[src/rtl/arbitro_mux4a1_pkg.sv]
// Shared definitions for the round-robin arbiter around the 4-to-1 multiplexer.
package arbitro_mux4a1_pkg;

    localparam int          N_REQ     = 4;
    localparam logic [2:0]  SEL_IDLE  = 3'b100;
    localparam int          ANCHO_DEF = 3;

    // Burst counter width; never narrower than one bit.
    function automatic int cnt_w(input int max_rafaga);
        int w;
        w = $clog2(max_rafaga);
        return (w < 1) ? 1 : w;
    endfunction

    // Requester index 'off' positions after 'base', modulo 4.
    function automatic logic [1:0] rr_idx(input logic [1:0] base, input logic [2:0] off);
        logic [2:0] s;
        s = {1'b0, base} + off;
        return s[1:0];
    endfunction

    // One-hot vector for a requester index.
    function automatic logic [3:0] onehot4(input logic [1:0] idx);
        return 4'b0001 << idx;
    endfunction

endpackage

[src/rtl/arbitro_mux4a1_mux.sv]
// Shared 4-to-1 data multiplexer; any select with bit 2 set yields zero.
module arbitro_mux4a1_mux
    import arbitro_mux4a1_pkg::*;
#(
    parameter int ANCHO = ANCHO_DEF
) (
    input  logic [2:0]       sel_i,
    input  logic [ANCHO-1:0] a_i,
    input  logic [ANCHO-1:0] b_i,
    input  logic [ANCHO-1:0] c_i,
    input  logic [ANCHO-1:0] d_i,
    output logic [ANCHO-1:0] y_o
);

    // Pure combinational steering of the selected input.
    always_comb begin
        y_o = '0;
        case (sel_i)
            3'd0:    y_o = a_i;
            3'd1:    y_o = b_i;
            3'd2:    y_o = c_i;
            3'd3:    y_o = d_i;
            default: y_o = '0;
        endcase
    end

endmodule

[src/rtl/arbitro_mux4a1.sv]
// Round-robin arbiter sharing one 4-to-1 mux among requesters A..D, with
// burst limiting, registered data output and a one-hot consumption grant.
module arbitro_mux4a1
    import arbitro_mux4a1_pkg::*;
#(
    parameter int ANCHO      = ANCHO_DEF,
    parameter int MAX_RAFAGA = 4
) (
    input  logic             clk,
    input  logic             rst_n,
    input  logic [3:0]       Req,
    input  logic [ANCHO-1:0] A,
    input  logic [ANCHO-1:0] B,
    input  logic [ANCHO-1:0] C,
    input  logic [ANCHO-1:0] D,
    output logic [3:0]       Grant,
    output logic [2:0]       Selector,
    output logic [ANCHO-1:0] Salida,
    output logic             Valido
);

    localparam int               CNT_W    = cnt_w(MAX_RAFAGA);
    localparam logic [CNT_W-1:0] CNT_LAST = CNT_W'(MAX_RAFAGA - 1);

    logic [3:0]       grant_q,    grant_d;
    logic [2:0]       selector_q, selector_d;
    logic [ANCHO-1:0] salida_q,   salida_d;
    logic             valido_q,   valido_d;
    logic [CNT_W-1:0] cnt_q,      cnt_d;
    logic [1:0]       ultimo_q,   ultimo_d;

    logic [1:0]       g_cur;
    logic [3:0]       otros;
    logic             keep;
    logic             found;
    logic [1:0]       scan_g;
    logic [1:0]       scan_idx;
    logic             gnt_vld;
    logic [1:0]       gnt_idx;
    logic [2:0]       mux_sel;
    logic [ANCHO-1:0] mux_y;

    assign g_cur = selector_q[1:0];

    // Next-grant decision: keep the current owner while its burst allows,
    // otherwise scan round-robin starting just after the last winner.
    always_comb begin
        otros    = Req & ~onehot4(g_cur);
        keep     = valido_q && Req[g_cur] && ((cnt_q < CNT_LAST) || (otros == 4'b0000));
        found    = 1'b0;
        scan_g   = ultimo_q;
        scan_idx = ultimo_q;
        for (int off = 1; off <= N_REQ; off++) begin
            scan_idx = rr_idx(ultimo_q, 3'(off));
            if (!found && Req[scan_idx]) begin
                found  = 1'b1;
                scan_g = scan_idx;
            end
        end
        gnt_vld = keep || found;
        gnt_idx = keep ? g_cur : scan_g;
        mux_sel = gnt_vld ? {1'b0, gnt_idx} : SEL_IDLE;
    end

    arbitro_mux4a1_mux #(
        .ANCHO (ANCHO)
    ) u_mux (
        .sel_i (mux_sel),
        .a_i   (A),
        .b_i   (B),
        .c_i   (C),
        .d_i   (D),
        .y_o   (mux_y)
    );

    // Next state of the output registers, burst counter and last winner.
    always_comb begin
        grant_d    = grant_q;
        selector_d = selector_q;
        salida_d   = salida_q;
        valido_d   = valido_q;
        cnt_d      = cnt_q;
        ultimo_d   = ultimo_q;
        if (gnt_vld) begin
            grant_d    = onehot4(gnt_idx);
            selector_d = {1'b0, gnt_idx};
            salida_d   = mux_y;
            valido_d   = 1'b1;
            ultimo_d   = gnt_idx;
            if (valido_q && (gnt_idx == g_cur)) begin
                // A lone requester at the burst limit keeps the grant; cnt wraps.
                cnt_d = (cnt_q == CNT_LAST) ? '0 : cnt_q + CNT_W'(1);
            end else begin
                cnt_d = '0;
            end
        end else begin
            grant_d    = 4'b0000;
            selector_d = SEL_IDLE;
            valido_d   = 1'b0;
            cnt_d      = '0;
        end
    end

    // State registers; reset clears outputs at once and gives A first priority.
    always_ff @(posedge clk or negedge rst_n) begin
        if (!rst_n) begin
            grant_q    <= 4'b0000;
            selector_q <= SEL_IDLE;
            salida_q   <= '0;
            valido_q   <= 1'b0;
            cnt_q      <= '0;
            ultimo_q   <= 2'd3;
        end else begin
            grant_q    <= grant_d;
            selector_q <= selector_d;
            salida_q   <= salida_d;
            valido_q   <= valido_d;
            cnt_q      <= cnt_d;
            ultimo_q   <= ultimo_d;
        end
    end

    assign Grant    = grant_q;
    assign Selector = selector_q;
    assign Salida   = salida_q;
    assign Valido   = valido_q;

endmodule
[config.mk]
export PLATFORM = ihp-sg13g2
export DESIGN_NAME = arbitro_mux4a1
export DESIGN_NICKNAME = d
export VERILOG_FILES = /design/src/rtl/arbitro_mux4a1_pkg.sv /design/src/rtl/arbitro_mux4a1_mux.sv /design/src/rtl/arbitro_mux4a1.sv
export SDC_FILE = /design/constraint.sdc
export NUM_CORES = 1
export LEC_CHECK = 0
export BUFFER_PORTS_ARGS = -buffer_cell sg13g2_buf_2
export CAP_MARGIN = 20
export CORE_AREA = 20 20 83 86
export CTS_CLUSTER_DIAMETER = 200
export DETAILED_ROUTE_END_ITERATION = 10
export DIE_AREA = 0 0 103 106
export HOLD_SLACK_MARGIN = 0.02
export MAX_ROUTING_LAYER = Metal4
export PLACE_DENSITY = 0.72
export SYNTH_ARGS = -nofsm -noshare
export SYNTH_HDL_FRONTEND = slang
export SYNTH_SLANG_ARGS = --single-unit
[constraint.sdc]
create_clock -name clk -period 2.25 [get_ports clk]
set_input_delay 0.45 -clock clk [delete_from_list [all_inputs] [get_ports clk]]
set_output_delay 0.45 -clock clk [all_outputs]
set_load 0.02 [all_outputs]
-- Word-level counts from Yosys, hierarchy flattened
Index checks and enable logic that the tools add are counted.
- add/sub/neg operators: 5
- order comparisons: 6
- equality and inequality tests: 5
- shifts and indexed selects: 2
- mux-type cells: 26
- bitwise gates (word level): 2
- reduce and logical (&&, ||, !) cells: 13
- operators by type and width (kind ; count):
    $mux W2 ; 8
    $lt A2 B3 Y1 const B ; 5
    $pmux W3 S4 ; 1
    $bmux W1 S2 ; 5
    $mux W1 ; 10
    $shl A1 B2 Y4 const A ; 2
    $add A2 B1 Y2 const B ; 3
    $eq A3 B2 Y1 const B ; 2
    $logic_and A1 B1 Y1 ; 6
    $add A2 B2 Y2 const B ; 2
    $and A4 B4 Y4 ; 1
    $logic_not A4 Y1 ; 1
    $mux W4 ; 1
    $not A4 Y4 ; 1
    $eq A3 B1 Y1 const B ; 1
    $logic_not A1 Y1 ; 3
    $logic_not A3 Y1 ; 1
    $mux W3 ; 1
    $eq A2 B2 Y1 ; 1
    $eq A2 B2 Y1 const B ; 1
    $logic_or A1 B1 Y1 ; 2
    $lt A2 B2 Y1 const B ; 1
- register bits: 15
- bits of input ports: 18
- word-level logic and storage cells: 65

-- Longest topological paths before layout
Gate-level depths: netlist (run 1).
- word-level depth: 18
- mapped depth: 7
- gate-level depth less buffers: 6

-- Hierarchy
A second synthesis (run 1) with hierarchy kept.
- cell total of the unflattened synthesis: 79
- area total of the unflattened synthesis: 1571.3 µm²
- by module, submodules not included (module ; instances ; cells an instance ; area an instance (µm²) ; sequential area each (µm²)):
    arbitro_mux4a1 ; 1 ; 73 ; 1429.7 ; 734.8
    arbitro_mux4a1_mux ; 1 ; 6 ; 141.5 ; 0.0

-- Worst setup path after synthesis (run 1)
No wires, ideal clock.
- path kind: input -> register
- from: in Req[3]
- to: reg salida_q[1], in the netlist Salida[1]
- arrival time: 1.368 ns
- setup slack: 0.759 ns
- stages on the path: 7
- cells stage by stage: or3_1 > o21ai_1 > o21ai_1 > mux2_1 > buf_4 > mux4_1 > mux2_1
- longest elaborated chain between the ends: 16
- elaborated cells on any way between the ends: 37
- classes of those cells: eq/ne: 3; mux: 21; bitwise: 1; reduce/logical: 12
- RTL lines (what ; line ; text):
    start, declared ; arbitro_mux4a1.sv:11 ; input logic [3:0] Req,
    $bmux W1 S2 ; arbitro_mux4a1.sv:55 ; if (!found && Req[scan_idx]) begin
    $mux W1 (not written as such) ; arbitro_mux4a1.sv:55 ;
    $mux W1 ; arbitro_mux4a1.sv:55 ;
    $logic_not A1 Y1 ; arbitro_mux4a1.sv:55 ;
    $logic_and A1 B1 Y1 ; arbitro_mux4a1.sv:55 ;
    $mux W1 ; arbitro_mux4a1.sv:55 ;
    $logic_not A1 Y1 ; arbitro_mux4a1.sv:55 ;
    $logic_and A1 B1 Y1 ; arbitro_mux4a1.sv:55 ;
    $mux W1 ; arbitro_mux4a1.sv:55 ;
    $logic_not A1 Y1 ; arbitro_mux4a1.sv:55 ;
    $logic_and A1 B1 Y1 ; arbitro_mux4a1.sv:55 ;
    $mux W2 or $mux W1 (tied branches) ; arbitro_mux4a1.sv:55 ;
    $mux W2 or $logic_or A1 B1 Y1 (tied branches) ; arbitro_mux4a1.sv:61, arbitro_mux4a1.sv:60 ;
    $mux W3 ; arbitro_mux4a1.sv:62 ; mux_sel = gnt_vld ? {1'b0, gnt_idx} : SEL_IDLE;
    $eq A3 B2 Y1, or another cell as far along ; arbitro_mux4a1_mux.sv:18 ; case (sel_i)
    $pmux W3 S4 ; arbitro_mux4a1_mux.sv:18 ;
    end signal, assigned ; arbitro_mux4a1.sv:116 ; salida_q <= salida_d;
    end, declared ; arbitro_mux4a1.sv:27 ; logic [ANCHO-1:0] salida_q, salida_d;
Several ways; a longest one is shown, not always the timed one. The select of a mux whose other input is x is not followed.
A chain may end at the register's enable or synchronous reset.

-- Worst setup path after layout (run 1)
- from: in Req[3]
- to: reg salida_q[2], in the netlist Salida[2]
The elaborated chain is that of the path after synthesis.

==> impl_metrics.yaml, run 1 <==
floorplanning:
  die_h_um: 106
  start_util_pct: 36.63
  die_area_mm2: 0.01092
  design.core.area_mm2: 0.003774
  io_pins: 29
  fp-row-count: 16
  taps: 0
  dieWidth_um: 103
critical_path:
  crit_path_end_kind: "flip-flop"
  slowest_delay_ns: 0.29
  path_max_fanout: 7
  path_cells: "buf_2, or3_1, o21ai_1, o21ai_1, mux2_1, mux4_1, mux2_1"
  slowest_stage: "mux2_1"
  required_ns: 2.32
  crit_path_start_kind: "input port"
  rrSetupSlack_ns: 0.75
  worstSetupPathType: "in2reg"
  worst_r2r_path_depth: 6
  cp_data_arrival_time_ns: 1.59
  reg2reg_to: "Salida[2]"
  r2r-start: "Selector[0]"
clock_tree:
  post_cts_resize_count: 0
  clk_pin_slew_ns: 0.05
  cts_hold_buf: 0
  cts_root_buf: "buf_2"
  cts_tree: "done"
  numCtsBuffers: 5
  clockBufferDepth: 2
  post-cts-setup-buffer-count: 0
  cts.sinks: 15
  cts.htree.levels: 2
  insertion_delay_ns: 0.18
detailed_routing:
  firstDrtPassIters: 4
  drcViolationCount: 0
  wl_um: 2559
  dr_total_vias: 562
  viasPerCell: 5.510
  avgRoutedWirePerCell_um: 25.09
  drtIter0Drc: 32
  drtAntennaViolNets: 0
timing:
  setup_viol: 0
  timing.final.crit_share_pct: 67.51
  fin_skew_ns: 0.007009
  slew_headroom_pct: 92.06
  drv_slew: 0
  setup_tns_ns: 0
  finalCriticalPeriod_ns: 1.519
  hold_viol: 0
  max_freq_mhz: 658.4
  rsz0062_at_grt: "no"
  drv_fanout: 0
  worstMarginPinSlew_ns: 0.1990
finish:
  stdcell_count: 102
  drive_gt1_share_pct: 33.33
  nNetsFinal: 121
  final.fill_count: 231
  syn_to_final_growth_pct: 22.05
  diodes: 0
global_routing:
  antenna_found_initial: 0
  grt_pass1_wl_um: 4039
  grt_pass1_vias: 615
  grt_util_all_layers_pct: 5.103
  grt.overflow.total: 0
  grt_max_degree: 9
logic_synthesis:
  syn_inst: 67
  yosys_warnings: 1
  post-synth-top-area-cell: "dfrbpq_1"
  synth.area.top_cells: "dfrbpq_1 (53%), mux4_1 (11%), mux2_1 (6.6%), and2_1 (4.6%), a21oi_1 (3.3%)"
  syn_area_mm2: 0.001383
  synth_flop_cell: "dfrbpq_1"
  synth.avg_cell_area_um2: 20.64
  syn-num-nets: 85
  synth_common_cells: "dfrbpq_1 (15), and2_1 (7), inv_1 (6)"
  synth_top_area_share_pct: 53.15
  synth-seq-cells: 15
  yosysMostFrequentCell: "dfrbpq_1"
  synth-seq-area-share_pct: 53.15
  yosysUniqueCellTypes: 18
power:
  peakVddDrop_mv: 3.255
  powerDensity_mw_per_mm2: 661.8
  p_leak_nw: 138.8
run:
  drv_cap: 0
worst_hold_path:
  min_path_type: "reg2reg"
  hold_depth: 1
  worstHoldStart: "cnt_q[0]"
  min_to: "cnt_q[0]"
place:
  hpwl_um: 2092
  routabilityCongestion: 0.6737
  dp_cells: 96
  portBuffers: 28
status:
  status: "finished, final reports clean"
==> power by group <==
part           internal, mW  switching (mW)  total, mW
logic                 0.261           0.192      0.453
clock network        0.0452          0.0592      0.104
registers             0.513          0.0460      0.559
total                 0.819           0.297       1.12
==> cell families after synthesis <==
kind of cell / Yosys count / synth area share (%)
xor gates and xnor gates: 3 / 3.150
AOI/OAI and AO/OA: 7 / 4.593
buffers and inverters: 7 / 3.412
muxes: 10 / 19.03
DFF: 15 / 53.15
and+or+nand+nor: 25 / 16.67
==> cell type report <==
type	count	area, um^2	area share, %
Clock buffer	5	45.36	2.688
Inverter	6	32.66	1.935
Sequential cell	15	734.8	43.55
Timing Repair Buffer	30	268.5	15.91
Multi-Input combinational cell	45	600.6	35.59
Clock inverter	1	5.443	0.3226
==> worst max-delay path by stage <==
stage	slack, ns	cells past startpoint	from	end
global placement	0.55	7	Req[3]	Salida[2]
floorplan	0.76	7	Req[3]	Salida[1]
CTS	0.74	7	Req[3]	Salida[2]
global route	0.64	6	Selector[0]	Salida[2]
finish	0.73	7	Req[3]	Salida[2]
detailed placement	0.54	7	Req[3]	Salida[2]
==> sequential cells by signal, indices dropped and copies added (netlist names) <==
name	count
Grant	4
Selector	3
Salida	3
cnt_q	2
ultimo_q	2
Valido	1
==> metal layers <==
layer	wire length (um)	track usage (%)	share of wire [%]
Metal2	1467	9.471	57
Metal3	1079	5.629	42
Metal5	0	-	0
Metal4	11	0	0.43
==> layout by cell type (no fill, tap or decap) <==
| cell | synthesis | routed |
|---|---|---|
| mux2_1 | 5 | 5 |
| and4_1 | 1 | 1 |
| dfrbpq_1 | 15 | 15 |
| buf_1 | 0 | 2 |
| buf_2 | 0 | 33 |
| mux4_1 | 4 | 4 |
| nor3_1 | 5 | 5 |
| or3_1 | 2 | 2 |
| nand2_1 | 4 | 4 |
| xnor2_1 | 3 | 3 |
| nand2b_1 | 3 | 3 |
| nor2b_1 | 1 | 1 |
| mux2_2 | 1 | 1 |
| and2_1 | 7 | 7 |
| nor2_1 | 1 | 1 |
| or2_1 | 1 | 1 |
| inv_1 | 6 | 7 |
| a21oi_1 | 5 | 5 |
| o21ai_1 | 2 | 2 |
==> per-stage QoR <==
stage / utilization [%] / instance area (um^2) / hold WS (ns) / worst slack [ns] / power, mW
floorplan: - / 1383 / 0.2572 / 0.7595 / 0.9185
global placement: 43.37 / 1637 / 0.2701 / 0.5462 / 1.017
detailed placement: 43.37 / 1637 / 0.2758 / 0.5353 / 1.027
CTS: 44.71 / 1687 / 0.2893 / 0.7352 / 1.129
global route: 44.71 / 1687 / 0.3111 / 0.6403 / 1.185
finish: 44.71 / 1687 / 0.2813 / 0.7311 / 1.117
==> worst max-delay path, delay by kind of cell <==
family / cells / cell delay, ns
compound gates: 2 / 0.23
buf+inv: 1 / 0.08
mux: 3 / 0.68
simple gates: 1 / 0.15
Power figures use the tool's default switching activity.
==> run 2, diff against run 1 <==
--- a/config.mk
+++ b/config.mk
@@ -5,15 +5,16 @@
 export SDC_FILE = /design/constraint.sdc
 export NUM_CORES = 1
 export LEC_CHECK = 0
+export ABC_AREA = 1
 export BUFFER_PORTS_ARGS = -buffer_cell sg13g2_buf_2
 export CAP_MARGIN = 20
-export CORE_AREA = 20 20 83 86
+export CORE_AREA = 20 20 84 87
 export CTS_CLUSTER_DIAMETER = 200
 export DETAILED_ROUTE_END_ITERATION = 10
-export DIE_AREA = 0 0 103 106
+export DIE_AREA = 0 0 104 107
 export HOLD_SLACK_MARGIN = 0.02
 export MAX_ROUTING_LAYER = Metal4
-export PLACE_DENSITY = 0.72
+export PLACE_DENSITY = 0.86
 export SYNTH_ARGS = -nofsm -noshare
 export SYNTH_HDL_FRONTEND = slang
 export SYNTH_SLANG_ARGS = --single-unit
==> constraint.sdc (replaced) <==
create_clock -name clk -period 1.3 [get_ports clk]
set_input_delay 0.26 -clock clk [delete_from_list [all_inputs] [get_ports clk]]
set_output_delay 0.26 -clock clk [all_outputs]
set_load 0.02 [all_outputs]
==> impl_metrics.yaml, run 2 <==
status:
  status: "finished with violations"
  violations: "negative setup slack"
detailed_routing:
  avgRoutedWirePerCell_um: 19.19
  drtAntennaViolNets: 0
  viasPerCell: 5.119
  wl_um: 4528
  dr_wl_metal3_um: 1731
  drcViolationCount: 0
  wl_metal2_um: 2580
  drtIter0Drc: 73
  routed.top_layer: "Metal4"
  dr_total_vias: 1208
  firstDrtPassIters: 4
  wl_metal4_um: 215
worst_hold_path:
  min_to: "cnt_q[0]"
  hold_depth: 1
  worstHoldStart: "cnt_q[0]"
  min_path_type: "reg2reg"
logic_synthesis:
  yosys.area_share.simple_pct: 40.12
  synth_comb_area_leader: "simple AND/OR/NAND/NOR gates"
  yosys_warnings: 1
  synth_common_cells: "nand2_1 (29), inv_1 (27), nor2_1 (21)"
  yosysUniqueCellTypes: 21
  synth_flop_cell: "dfrbpq_1"
  syn_inst: 151
  post-synth-top-area-cell: "dfrbpq_1"
  syn_area_mm2: 0.001863
  synth.area.top_cells: "dfrbpq_1 (39%), nand2_1 (11%), nor2_1 (8.2%), inv_1 (7.9%), nor3_1 (7.3%)"
  yosysMostFrequentCell: "nand2_1"
  synth_mux_area_share_pct: 0
  synth-seq-area-share_pct: 39.44
  syn-num-nets: 169
  synth_top_area_share_pct: 39.44
  synth_xor_area_share_pct: 2.337
  synth.avg_cell_area_um2: 12.34
  synth_compound_area_share_pct: 5.352
  synth-seq-cells: 15
critical_path:
  cp_data_arrival_time_ns: 1.47
  r2r-start: "ultimo_q[0]"
  required_ns: 1.36
  worst_r2r_path_depth: 12
  slowest_stage: "dfrbpq_2"
  cpLargestDelayFamily: "simple AND/OR/NAND/NOR gates"
  slowest_delay_ns: 0.25
  path_max_fanout: 8
  crit_top_cell: "buf_1"
  rrSetupSlack_ns: -0.11
  path_cells: "buf_1, nand2_2, a21oi_2, nor2_2, a21oi_2, nand2_2, nand3_1, nand2_2, buf_1, buf_1, buf_1, nor2_1"
  crit_path_start_kind: "flip-flop"
  reg2reg_to: "Grant[0]"
  worstSetupPathType: "reg2reg"
  crit_path_end_kind: "flip-flop"
  critPathBufInv: 4
floorplanning:
  io_pins: 29
  start_util_pct: 45.42
  die_area_mm2: 0.01113
  die_h_um: 107
  design.core.area_mm2: 0.004102
  taps: 0
  fp-row-count: 17
  dieWidth_um: 104
clock_tree:
  insertion_delay_ns: 0.18
  clockBufferDepth: 2
  clk_pin_slew_ns: 0.05
  cts_hold_buf: 0
  cts_root_buf: "buf_2"
  cts.sinks: 15
  cts_tree: "done"
  cts.htree.levels: 2
  numCtsBuffers: 5
finish:
  diodes: 0
  final_util_pct: 67.27
  syn_to_final_growth_pct: 48.10
  mostFrequentLayoutCell: "buf_1"
  nNetsFinal: 255
  drive_gt1_share_pct: 42.80
  layout_common_cells: "buf_1 (43), buf_2 (39), inv_1 (25)"
  stdcell_count: 236
  largest_register_ff_count: 4
place:
  portBuffers: 28
  dp_cells: 225
  routabilityCongestion: 0.6579
  hpwl_um: 3248
global_routing:
  grt.overflow.total: 0
  grt_max_degree: 9
  grt_pass1_vias: 1258
  grt_util_all_layers_pct: 8.507
  grt_pass1_wl_um: 7308
  antenna_found_initial: 0
run:
  drv_cap: 0
timing:
  timing.final.crit_share_pct: 108.2
  fin_skew_ns: 0.007239
  max_freq_mhz: 711.1
  rsz0062_at_grt: "yes"
  drv_slew: 0
  hold_viol: 0
  finalCriticalPeriod_ns: 1.406
  slew_headroom_pct: 94.03
  setup_viol: 10
  drv_fanout: 0
  worstMarginPinSlew_ns: 0.1498
  fin_ws_ns: -0.1062
run 2: cell count changes in the layout (fill, tap and decap cells not counted), sizes merged, moves of 4 or more:
cell | before | now
mux2 | 6 | 0
mux4 | 4 | 0
nand2 | 4 | 36
nor3 | 5 | 15
and2 | 7 | 0
inv | 7 | 32
nor2 | 1 | 24
buf | 35 | 86
nand3 | 0 | 10
run 2: worst max path at each step:
stage	depth (start not counted)	from	slack, ns	to
final	12	ultimo_q[0]	-0.11	Grant[0]
after global routing	12	ultimo_q[0]	-0.23	Salida[2]
after CTS	12	ultimo_q[0]	-0.04	Salida[1]
after detailed placement	17	Req[1]	-0.21	Salida[1]
after global placement	13	Req[2]	-0.15	Salida[0]
after floorplan	13	ultimo_q[0]	0.03	Salida[0]
run 2: through the flow:
step | setup TNS (ns) | setup WS (ns) | hold slack (ns) | area [um^2]
after CTS | -0.1305 | -0.03518 | 0.2978 | 2644
after global placement | -0.9976 | -0.1466 | 0.2722 | 2417
after detailed placement | -1.598 | -0.2108 | 0.2859 | 2417
final | -0.6198 | -0.1062 | 0.2926 | 2760
after global routing | -1.957 | -0.2316 | 0.2972 | 2760
after floorplan | 0 | 0.03240 | 0.2592 | 1863
run 2: cell type report:
class,instances,area [um^2]
Fill cell,222,1343
Multi-Input combinational cell,103,1072
Sequential cell,15,742.1
Timing Repair Buffer,81,705.8
Inverter,31,188.7
Clock buffer,5,45.36
Clock inverter,1,5.443
run 2: repair_timing:
item / CTS / global route
resized for setup: 37 / 17
hold endpoints to repair: 0 / 0
setup buffers: 4 / 4
endpoints found under the setup margin: 11 / 12
pin swaps: 14 / 8
run 2: cells by family after synthesis:
| family | Yosys count |
|---|---|
| AO/OA/AOI/OAI | 10 |
| flip-flops | 15 |
| buffers and inverters | 33 |
| AND/OR/NAND/NOR | 90 |
| XOR/XNOR | 3 |
run 2: layer usage:
metal	vias to the layer above	global-route usage, %
Metal2	522	17.68
Metal4	0	0.1842
Metal1	647	-
Metal5	-	-
Metal3	39	7.903
Power of run 2 is left out: the tool's default activity adds up to more than one toggle a clock period on the data nets, which glitch-free logic cannot reach.
==> run 3, diff against run 2 <==
--- a/config.mk
+++ b/config.mk
@@ -8,13 +8,13 @@
 export ABC_AREA = 1
 export BUFFER_PORTS_ARGS = -buffer_cell sg13g2_buf_2
 export CAP_MARGIN = 20
-export CORE_AREA = 20 20 84 87
+export CORE_AREA = 20 20 83 86
 export CTS_CLUSTER_DIAMETER = 200
 export DETAILED_ROUTE_END_ITERATION = 10
-export DIE_AREA = 0 0 104 107
+export DIE_AREA = 0 0 103 106
 export HOLD_SLACK_MARGIN = 0.02
 export MAX_ROUTING_LAYER = Metal4
-export PLACE_DENSITY = 0.86
+export PLACE_DENSITY = 0.85
 export SYNTH_ARGS = -nofsm -noshare
 export SYNTH_HDL_FRONTEND = slang
 export SYNTH_SLANG_ARGS = --single-unit
==> constraint.sdc (replaced) <==
create_clock -name clk -period 1.4 [get_ports clk]
set_input_delay 0.28 -clock clk [delete_from_list [all_inputs] [get_ports clk]]
set_output_delay 0.28 -clock clk [all_outputs]
set_load 0.02 [all_outputs]
==> impl_metrics.yaml, run 3 (synthesis gave the netlist of run 2 again) <==
status:
  status: "finished with violations"
  violations: "negative setup slack"
clock_tree:
  cts_hold_buf: 0
  numCtsBuffers: 5
  cts_root_buf: "buf_2"
  clk_pin_slew_ns: 0.05
  cts.htree.levels: 2
  insertion_delay_ns: 0.18
  cts_tree: "done"
  cts.sinks: 15
  clockBufferDepth: 2
global_routing:
  grt.overflow.total: 0
  grt_util_all_layers_pct: 7.323
  grt_pass1_wl_um: 6264
  antenna_found_initial: 0
  grt_pass1_vias: 1089
  grt_max_degree: 9
floorplanning:
  dieWidth_um: 103
  die_area_mm2: 0.01092
  die_h_um: 106
  start_util_pct: 49.38
  design.core.area_mm2: 0.003774
  io_pins: 29
  fp-row-count: 16
  taps: 0
timing:
  hold_viol: 0
  fin_ws_ns: -0.003907
  finalCriticalPeriod_ns: 1.404
  fin_skew_ns: 0.002579
  timing.final.crit_share_pct: 100.3
  rsz0062_at_grt: "yes"
  setup_tns_ns: -0.005278
  fin_hold_ws_ns: 0.3056
  drv_slew: 0
  max_freq_mhz: 712.3
  setup_viol: 2
  slew_headroom_pct: 92.04
  drv_fanout: 0
  worstMarginPinSlew_ns: 0.1997
finish:
  stdcell_count: 205
  final.fill_count: 204
  diodes: 0
  layout_common_cells: "buf_2 (36), inv_1 (25), nand2_1 (20)"
  mostFrequentLayoutCell: "buf_2"
  nNetsFinal: 224
  drive_gt1_share_pct: 40.49
  largest_register_ff_count: 4
  syn_to_final_growth_pct: 31.16
critical_path:
  worstSetupPathType: "reg2reg"
  cp_data_arrival_time_ns: 1.45
  reg2reg_to: "cnt_q[1]"
  r2r-start: "ultimo_q[0]"
  setup.worst_path.start: "ultimo_q[0]"
  crit_path_end_kind: "flip-flop"
  required_ns: 1.44
  endpoint: "cnt_q[1]"
  path_max_fanout: 8
  crit_path_start_kind: "flip-flop"
  worst_r2r_path_depth: 11
  rrSetupSlack_ns: -0.004
detailed_routing:
  wl_um: 4249
  avgRoutedWirePerCell_um: 20.73
  viasPerCell: 5.512
  firstDrtPassIters: 4
  drtAntennaViolNets: 0
  drtIter0Drc: 91
  dr_total_vias: 1130
  drcViolationCount: 0
run:
  drv_cap: 0
place:
  dp_cells: 193
  hpwl_um: 3309
  portBuffers: 28
  routabilityCongestion: 0.6837
  place_ws_ns: -0.1510
worst_hold_path:
  min_path_type: "reg2reg"
run 3: cell count changes in the layout (fill, tap and decap cells not counted), moves of 3 or more:
cell     delta
buf_1      -27
nor3_1      +7
nor3_2      -7
nand2_1     +4
nand2_2     -4
buf_2       -3
nor2_1      +3
nor2_2      -3
run 3: area by class of cell:
cell class	count	area [um^2]	area share, %
clock buffer	5	45.36	1.856
clock inverter	1	5.443	0.2227
inverter	31	196.0	8.018
multi-input combinational	103	996.1	40.76
sequential	15	742.1	30.36
timing repair buffer	50	459.0	18.78
run 3: stage by stage:
step,util [%],cell area (um^2)
2_1_floorplan,-,1863
3_3_place_gp,58.22,2197
3_5_place_dp,58.22,2197
4_1_cts,60.53,2284
5_1_grt,64.76,2444
6_report,64.76,2444
run 3: worst min-delay path by stage:
stage / start / end / depth (start not counted)
CTS: cnt_q[0] / cnt_q[0] / 1
floorplan: cnt_q[0] / cnt_q[0] / 1
detailed placement: cnt_q[0] / cnt_q[0] / 1
finish: cnt_q[0] / cnt_q[0] / 1
global route: cnt_q[0] / cnt_q[0] / 1
global placement: cnt_q[0] / cnt_q[0] / 1
run 3: what timing repair did:
item	4_1_cts	5_1_grt
pin swaps	2	12
gates resized for setup	7	29
setup buffers	1	5
setup endpoints to repair	7	9
run 3: critical path: stages (launching register included):
cell and delay (ns):
dfrbpq_2 0.26, xor2_1 0.18, nor2_2 0.09, inv_2 0.04, nand2_2 0.06, a21oi_2 0.08, nand2_1 0.06, nand3_1 0.07
buf_1 0.09, nand2b_1 0.07, nand4_1 0.15, nor3_1 0.14
run 3: metal layers:
layer | GRT usage [%] | wire, um
Metal2 | 13.89 | 2186
Metal5 | - | 0
Metal3 | 7.702 | 1795
Metal4 | 0.2299 | 267
Power of run 3 is left out for the same reason.
